### config.mk
export PLATFORM = asap7
export DESIGN_NAME = log_operand_encoder_flat
export DESIGN_NICKNAME = d
export VERILOG_FILES = /design/src/rtl/log_operand_if.sv /design/src/rtl/log_operand_encoder.sv /design/src/flat_wrapper.sv
export SDC_FILE = /design/constraint.sdc
export NUM_CORES = 1
export LEC_CHECK = 0
export ABC_AREA = 1
export BUFFER_PORTS_ARGS = -buffer_cell BUFx2_ASAP7_75t_R
export CORE_MARGIN = 2
export CORE_UTILIZATION = 62
export CORNER = TC
export CTS_CLUSTER_DIAMETER = 40
export CTS_CLUSTER_SIZE = 25
export DETAILED_ROUTE_END_ITERATION = 8
export HOLD_SLACK_MARGIN = 3.0
export PLACE_DENSITY = 0.95
export SYNTH_ARGS = -nofsm -noshare
export SYNTH_HDL_FRONTEND = slang
export SYNTH_SLANG_ARGS = --single-unit
### constraint.sdc
# times in ps, capacitances in fF
create_clock -name clk -period 1039 [get_ports clk]
set_input_delay 103.9 -clock clk [delete_from_list [all_inputs] [get_ports clk]]
set_output_delay 103.9 -clock clk [all_outputs]
set_load 5 [all_outputs]
### src/rtl/log_operand_if.sv
// Operand/result handshake bundle for the log multiplier front end.
// Producer and consumer sides share one interface instance.
interface log_operand_if;
  logic        in_valid;
  logic        in_ready;
  logic [15:0] a;
  logic [15:0] b;
  logic        out_valid;
  logic        out_ready;
  logic [3:0]  k_a;
  logic [3:0]  k_b;
  logic [14:0] frac_sum;
  logic        frac_carry;
  logic        zero;

  modport master (
    output in_valid, a, b, out_ready,
    input  in_ready, out_valid,
    input  k_a, k_b, frac_sum,
    input  frac_carry, zero
  );

  modport slave (
    input  in_valid, a, b, out_ready,
    output in_ready, out_valid,
    output k_a, k_b, frac_sum,
    output frac_carry, zero
  );
endinterface

### src/rtl/log_operand_encoder.sv
// Two-stage front end of the logarithmic multiplier: leading-one
// detection, fraction alignment and fraction add behind valid/ready.
module log_operand_encoder #(
  parameter int WIDTH = 16
) (
  input logic       clk,
  input logic       rst_n,
  log_operand_if.slave bus
);

  localparam int KW = $clog2(WIDTH);
  localparam int FW = WIDTH - 1;

  logic             s1_v_q, s1_v_d;
  logic [WIDTH-1:0] a_q, b_q;

  logic             out_v_q, out_v_d;
  logic [KW-1:0]    ka_q, kb_q;
  logic [FW-1:0]    fs_q;
  logic             fc_q, z_q;

  logic             s1_adv;
  logic             in_fire;
  logic             s2_load;

  logic [KW-1:0]    ka_c, kb_c;
  logic [FW-1:0]    xa_c, xb_c;
  logic [WIDTH-1:0] sum_c;
  logic [KW-1:0]    ka_d, kb_d;
  logic [FW-1:0]    fs_d;
  logic             fc_d, z_d;

  function automatic logic [KW-1:0] lead_one(
    input logic [WIDTH-1:0] v
  );
    lead_one = '0;
    for (int i = 0; i < WIDTH; i++)
      if (v[i]) lead_one = KW'(i);
  endfunction

  // shifting the leading one to bit FW and truncating drops it
  function automatic logic [FW-1:0] norm(
    input logic [WIDTH-1:0] v,
    input logic [KW-1:0]    k
  );
    logic [WIDTH-1:0] sh;
    sh   = v << (KW'(FW) - k);
    norm = sh[FW-1:0];
  endfunction

  assign s1_adv      = !out_v_q | bus.out_ready;
  assign bus.in_ready = !s1_v_q | s1_adv;
  assign in_fire     = bus.in_valid & bus.in_ready;
  assign s2_load     = s1_adv & s1_v_q;

  assign s1_v_d  = in_fire | (s1_v_q & !s1_adv);
  assign out_v_d = s1_adv ? s1_v_q : out_v_q;

  always_comb begin
    ka_c  = lead_one(a_q);
    kb_c  = lead_one(b_q);
    xa_c  = norm(a_q, ka_c);
    xb_c  = norm(b_q, kb_c);
    sum_c = {1'b0, xa_c} + {1'b0, xb_c};
    z_d   = (a_q == '0) | (b_q == '0);
    ka_d  = ka_c;
    kb_d  = kb_c;
    fs_d  = sum_c[FW-1:0];
    fc_d  = sum_c[FW];
    if (z_d) begin
      ka_d = '0;
      kb_d = '0;
      fs_d = '0;
      fc_d = 1'b0;
    end
  end

  always_ff @(posedge clk or negedge rst_n) begin
    if (!rst_n) begin
      s1_v_q  <= 1'b0;
      out_v_q <= 1'b0;
    end else begin
      s1_v_q  <= s1_v_d;
      out_v_q <= out_v_d;
    end
  end

  always_ff @(posedge clk or negedge rst_n) begin
    if (!rst_n) begin
      a_q <= '0;
      b_q <= '0;
    end else if (in_fire) begin
      a_q <= bus.a;
      b_q <= bus.b;
    end
  end

  always_ff @(posedge clk or negedge rst_n) begin
    if (!rst_n) begin
      ka_q <= '0;
      kb_q <= '0;
      fs_q <= '0;
      fc_q <= 1'b0;
      z_q  <= 1'b0;
    end else if (s2_load) begin
      ka_q <= ka_d;
      kb_q <= kb_d;
      fs_q <= fs_d;
      fc_q <= fc_d;
      z_q  <= z_d;
    end
  end

  assign bus.out_valid  = out_v_q;
  assign bus.k_a        = ka_q;
  assign bus.k_b        = kb_q;
  assign bus.frac_sum   = fs_q;
  assign bus.frac_carry = fc_q;
  assign bus.zero       = z_q;

endmodule

### src/flat_wrapper.sv
// flat-port wrapper written by rule: the top's interface ports become plain ports
module log_operand_encoder_flat 
#(
  parameter int WIDTH = 16
)
  (clk, rst_n, bus_in_valid, bus_a, bus_b, bus_out_ready, bus_in_ready, bus_out_valid, bus_k_a, bus_k_b, bus_frac_sum, bus_frac_carry, bus_zero);
  log_operand_if bus_i ();
  input logic clk;
  input logic rst_n;
  input wire logic [$bits(bus_i.in_valid)-1:0] bus_in_valid;
  input wire logic [$bits(bus_i.a)-1:0] bus_a;
  input wire logic [$bits(bus_i.b)-1:0] bus_b;
  input wire logic [$bits(bus_i.out_ready)-1:0] bus_out_ready;
  output wire logic [$bits(bus_i.in_ready)-1:0] bus_in_ready;
  output wire logic [$bits(bus_i.out_valid)-1:0] bus_out_valid;
  output wire logic [$bits(bus_i.k_a)-1:0] bus_k_a;
  output wire logic [$bits(bus_i.k_b)-1:0] bus_k_b;
  output wire logic [$bits(bus_i.frac_sum)-1:0] bus_frac_sum;
  output wire logic [$bits(bus_i.frac_carry)-1:0] bus_frac_carry;
  output wire logic [$bits(bus_i.zero)-1:0] bus_zero;
  assign bus_i.in_valid = bus_in_valid;
  assign bus_i.a = bus_a;
  assign bus_i.b = bus_b;
  assign bus_i.out_ready = bus_out_ready;
  assign bus_in_ready = bus_i.in_ready;
  assign bus_out_valid = bus_i.out_valid;
  assign bus_k_a = bus_i.k_a;
  assign bus_k_b = bus_i.k_b;
  assign bus_frac_sum = bus_i.frac_sum;
  assign bus_frac_carry = bus_i.frac_carry;
  assign bus_zero = bus_i.zero;
  log_operand_encoder #(.WIDTH(WIDTH)) u_core (.clk(clk), .rst_n(rst_n), .bus(bus_i));
endmodule
Yosys cells after proc, flatten, opt, wreduce, memory -nomap -nowiden:

Index checks and enable logic that the tools add are counted.

* register bits after elaboration: 59
* input bits: 36
* output and inout port bits: 27

* add/sub/neg operators: 3
* shifts and indexed selects: 2
* muxes and demuxes: 34
* bitwise gates (word level): 7
* reductions and logical operators: 5

Operator list (count)
* two-way mux 4 bit: 24
* logical NOT 16 bit: 2
* << shifter 16 x 4 -> 15 bit: 2
* adder 15 x 15 -> 16 bit: 1
* two-way mux 15 bit: 1
* two-way mux 3 bit: 4
* subtractor 4 bit (first input constant): 2
* two-way mux 2 bit: 2
* OR 1 bit: 4
* bitwise AND 1 bit: 3
* logical NOT 1 bit: 3
* two-way mux 1 bit: 3

Logic depth before layout (Yosys ltp):

* depth after elaboration: 19
* gate-level depth with buffers: 23

Least setup slack after synthesis:

OpenSTA, ideal clock, no wires.

* path type: register to register
* from: register u_core.a_q[1]
* to: register u_core.fs_q[14] (netlist: u_core.bus.frac_sum[14])
* data arrival time: 479.8 ps
* setup slack: 535.9 ps
* stages on the path, launching flop included: 23
* buffers on the path: 1
* clock period less this slack: 503.1 ps
* cell sequence: DFFASRHQNx1 > INVx1 > AOI21x1 > OAI21x1 > AOI21x1 > OAI21x1 > AOI21x1 > OAI21x1 > BUFx6f > NAND2x2 > NOR2x2 > NAND2x2 > NOR2x1 > NAND2x1 > FAx1 > INVx1 > AOI21x1 > AOI21x1 > OAI21x1 > AOI21x1 > OAI21x1 > AND2x2 > OAI21x1

* cells in the longest elaborated chain, start to end: 19

Ends and longest elaborated chain
* start: declaration: line log_operand_encoder.sv:15 `logic [WIDTH-1:0] a_q, b_q;`
* start signal: assignment: line log_operand_encoder.sv:93 `a_q <= bus.a;`
* two-way mux 1 bit: line log_operand_encoder.sv:38 `if (v[i]) lead_one = KW'(i);`
* two-way mux 4 bit (14 in series): line log_operand_encoder.sv:38
* subtractor 4 bit: line log_operand_encoder.sv:47 `sh = v << (KW'(FW) - k);`
* << shifter 16 x 4 -> 15 bit: line log_operand_encoder.sv:47
* adder 15 x 15 -> 16 bit: line log_operand_encoder.sv:64 `sum_c = {1'b0, xa_c} + {1'b0, xb_c};`
* two-way mux 15 bit (*): line log_operand_encoder.sv:70 `if (z_d) begin`
* end signal: assignment: line log_operand_encoder.sv:108 `fs_q <= fs_d;`
* end: declaration: line log_operand_encoder.sv:19 `logic [FW-1:0] fs_q;`

Mark *: on every way between the ends. The rest lies on a longest branch, timed or not.
A chain may end at the register's enable or synchronous reset.

Worst setup path after layout:

* from: register u_core.b_q[15]
* to: register u_core.fs_q[13] (netlist: u_core.bus.frac_sum[13])

* cells in the longest elaborated chain, start to end: 5

Ends and longest elaborated chain
* start: declaration: line log_operand_encoder.sv:15
* start signal: assignment: line log_operand_encoder.sv:94 `b_q <= bus.b;`
* two-way mux 4 bit: line log_operand_encoder.sv:38
* subtractor 4 bit: line log_operand_encoder.sv:47
* << shifter 16 x 4 -> 15 bit: line log_operand_encoder.sv:47
* adder 15 x 15 -> 16 bit: line log_operand_encoder.sv:64
* two-way mux 15 bit (*): line log_operand_encoder.sv:70

Marks and branches as above.

==> impl_metrics.yaml <==
clock_tree:
  root_buffer: "BUFx4"
  clock-sinks: 59
  htree_levels: 3
  insertion_delay_ps: 64
  cts_setup_buffers: 0
  cts_buffer_depth: 2
  cts.reportedPaths.clkPinSlew_ps: 22
  cts_tree: "done"
  cts_hold_buf: 0
  ctsResizeCount: 0
  cts_buffers: 9
pwr:
  peakVddDrop_mv: 1.25
  p_int_mw: 0.208
  pwr-share-comb_pct: 67.8
  sw_frac_of_total_pct: 52.6
  pwr-share-seq_pct: 21.8
  clockPowerShare_pct: 10.3
  cellPowerDensity_nw_per_um2: 4550
  finalPower_mw: 0.438
  p_leak_nw: 62.2
  p_sw_mw: 0.230
sta:
  period_share_pct: 64.1
  slew_headroom_pct: 20.0
  finalHoldViolCount: 0
  tightest_slew_ps: 256
  final.min_clock_period_ps: 666
  rsz0062_at_grt: "no"
  finClkSkew_ps: 4.22
  tns_ps: 0
  slew_viol_final: 0
  fmax_mhz: 1500
  setup_viol: 0
global_routing:
  grt_max_degree: 60
  first_global_vias: 5939
  grt_pass1_wl_um: 2870
  overflow: 0
  grt_usage_pct: 8.31
synth:
  postSynthAreaPerCell_um2: 0.120
  synthAdderAreaFrac_pct: 0.517
  yosys_warnings: 1
  synthCells: 753
  synth_compound_area_share_pct: 35.5
  seq_area_frac_synth_pct: 24.8
  ys_types: 37
  synth_xor_area_share_pct: 3.04
  ys_async_sr_fraction_pct: 100
  synth-simple-area-share_pct: 25.3
  synth_area_um2: 90.2
  ys_ff_latch: 59
  synthFlopType: "DFFASRHQNx1"
  synth_comb_area_leader: "compound AO/OA/AOI/OAI gates"
place:
  gp_congestion: 0.584
  dp.cells: 909
  dp_hpwl_um: 1420
  port_buffers: 62
cells_and_area:
  register_area_um2: 22.4
  multi_input_area_um2: 58.0
  final_nets: 869
  area_growth_pct: 6.69
  diodes: 0
  drive_above_1_share_pct: 19.0
  final_cells: 924
  nFillCells: 705
min_path:
  hold_path_depth: 2
  hold_path.class: "input pin to flip-flop"
  min_to: "u_core.bus.out_valid$_DFFE_PN0P_"
  hold_path.startpoint: "bus_out_ready"
route:
  wl_um: 1750
  vias_per_cell: 7.23
  wl_per_cell_um: 1.89
  drt.antenna.violating_nets: 0
  first_pass_iters: 4
  num_vias: 6685
  drcViolationCount: 0
  detail_route.iter0.violations: 182
  m4_length_um: 218
  wl_m3_um: 851
  drt-m2-wl_um: 640
worst_setup_path:
  crit_arrival_ps: 712
  reg2regPathDepth: 17
  reg2reg_to: "u_core.bus.frac_sum[13]$_DFFE_PN0P_"
  crit_path_max_fanout: 15
  start_kind: "flip-flop"
  r2r_setup_slack_ps: 373
  reg2reg_from: "u_core.b_q[15]$_DFFE_PN0P_"
  worst_ep_required_time_ps: 1085
  cp-end-kind: "flip-flop"
  cp-startpoint: "u_core.b_q[15]$_DFFE_PN0P_"
  path_class: "flip-flop to flip-flop"
job:
  drv_cap: 0
floorplan:
  die_h_um: 16.1
  die_w_um: 16.1
  initial_core_util_pct: 63.3
  io_pins: 63
  die-area_um2: 258
  num_rows: 44
  core_um2: 142
outcome:
  status: "completed"
logic make-up after synthesis:
logic type / count (synthesis)
AOI/OAI and AO/OA: 284
and+or+nand+nor: 234
buffers and inverters: 155
DFF: 59
xor gates and xnor gates: 17
adders and majority gates: 3
other: 1
metal layers:
metal | GRT usage, % | share of wire [%] | vias up
M7 | 0 | 0 | -
M3 | 15.9 | 49 | 424
M2 | 19.8 | 37 | 3643
M5 | 2.23 | 2.0 | 0
M4 | 2.43 | 12 | 27
M1 | - | - | 2591
M6 | 0 | 0 | 0
through the flow:
step / instance area (um^2) / setup slack [ps] / hold WS (ps) / utilization [%]
2_1_floorplan: 92.8 / 536 / 55.9 / -
5_1_grt: 96.3 / 344 / 46.2 / 67.6
3_5_place_dp: 94.8 / 380 / 57.7 / 66.6
4_1_cts: 96.3 / 378 / 48.2 / 67.6
6_report: 96.3 / 373 / 50.2 / 67.6
3_3_place_gp: 94.8 / 393 / 58.3 / 66.6
cell type report:
cell class | count | area share [%]
well taps | 88 | 2.67
inverters | 101 | 4.79
clock buffers | 9 | 0.954
clock inverters | 6 | 0.530
flip-flops and latches | 59 | 23.2
tie cells | 59 | 2.68
multi-input cells | 538 | 60.3
repair buffers | 64 | 4.88
Yosys cell counts, drive strengths merged, types with 14 or more instances:
cell type  number  area (um^2)
OA21           15         1.53
NAND2          74         6.77
AOI21          93         10.8
INV           101         4.61
AND3           33         2.89
OAI21         117         13.6
NOR2           71         6.44
AND2           21         1.84
XOR2           15         2.42
NOR3           14         2.25
BUF            54         5.19
AO21           36         3.15
DFFASRHQN      59         22.4
layout by cell type, fill, tap and decap left out, types with 9 or more instances in the layout:
cell type,instances
AND2x2,21
AND3x1,33
AO21x1,36
AO32x1,12
AOI21x1,93
BUFx2,62
BUFx4,9
DFFASRHQNx1,59
INVx1,94
NAND2x1,69
NAND3x1,10
NOR2x1,67
NOR3x1,14
OA21x2,15
OAI21x1,117
TIEHIx1,59
XOR2x2,14
worst max-delay path, stage by stage (launching register included):
cell         delay (ps)
DFFASRHQNx1          71
INVx1                22
NOR2x1               66
INVx1               106
NAND2x2              80
NOR2x1               34
NAND2x1              30
NOR2x1               28
INVx1                21
AOI21x1              15
NOR2x1               27
NOR2x1               22
OAI21x1              26
NOR2x1               26
NAND3x1              18
NAND2x1              15
AND2x2               22
OAI21x1              11
power groups by stage:
stage	combinational (mW)	clock, mW	sequential, mW
global placement	0.293	0	0.0969
global route	0.311	0.0483	0.0967
detailed placement	0.297	0	0.0972
CTS	0.297	0.0459	0.0956
floorplan	0.277	0	0.0890
finish	0.297	0.0453	0.0957
registers in the layout, summed over array words and instances, names as in the netlist:
name,flops
u_core.bus.zero,1
u_core.bus.out_valid,1
u_core.s1_v_q,1
u_core.bus.frac_carry,1
u_core.b_q,16
u_core.bus.k_b,4
u_core.a_q,16
u_core.bus.frac_sum,15
u_core.bus.k_a,4
worst max path at each step:
stage / endpoint / cells after the start / slack [ps]
2_1_floorplan: u_core.bus.frac_sum[14]$_DFFE_PN0P_ / 22 / 536
3_3_place_gp: u_core.bus.frac_sum[13]$_DFFE_PN0P_ / 17 / 393
3_5_place_dp: u_core.bus.frac_sum[13]$_DFFE_PN0P_ / 17 / 380
4_1_cts: u_core.bus.frac_sum[13]$_DFFE_PN0P_ / 17 / 378
5_1_grt: u_core.bus.frac_sum[13]$_DFFE_PN0P_ / 17 / 344
6_report: u_core.bus.frac_sum[13]$_DFFE_PN0P_ / 17 / 373
No activity file was read; power rests on OpenSTA's default activity.
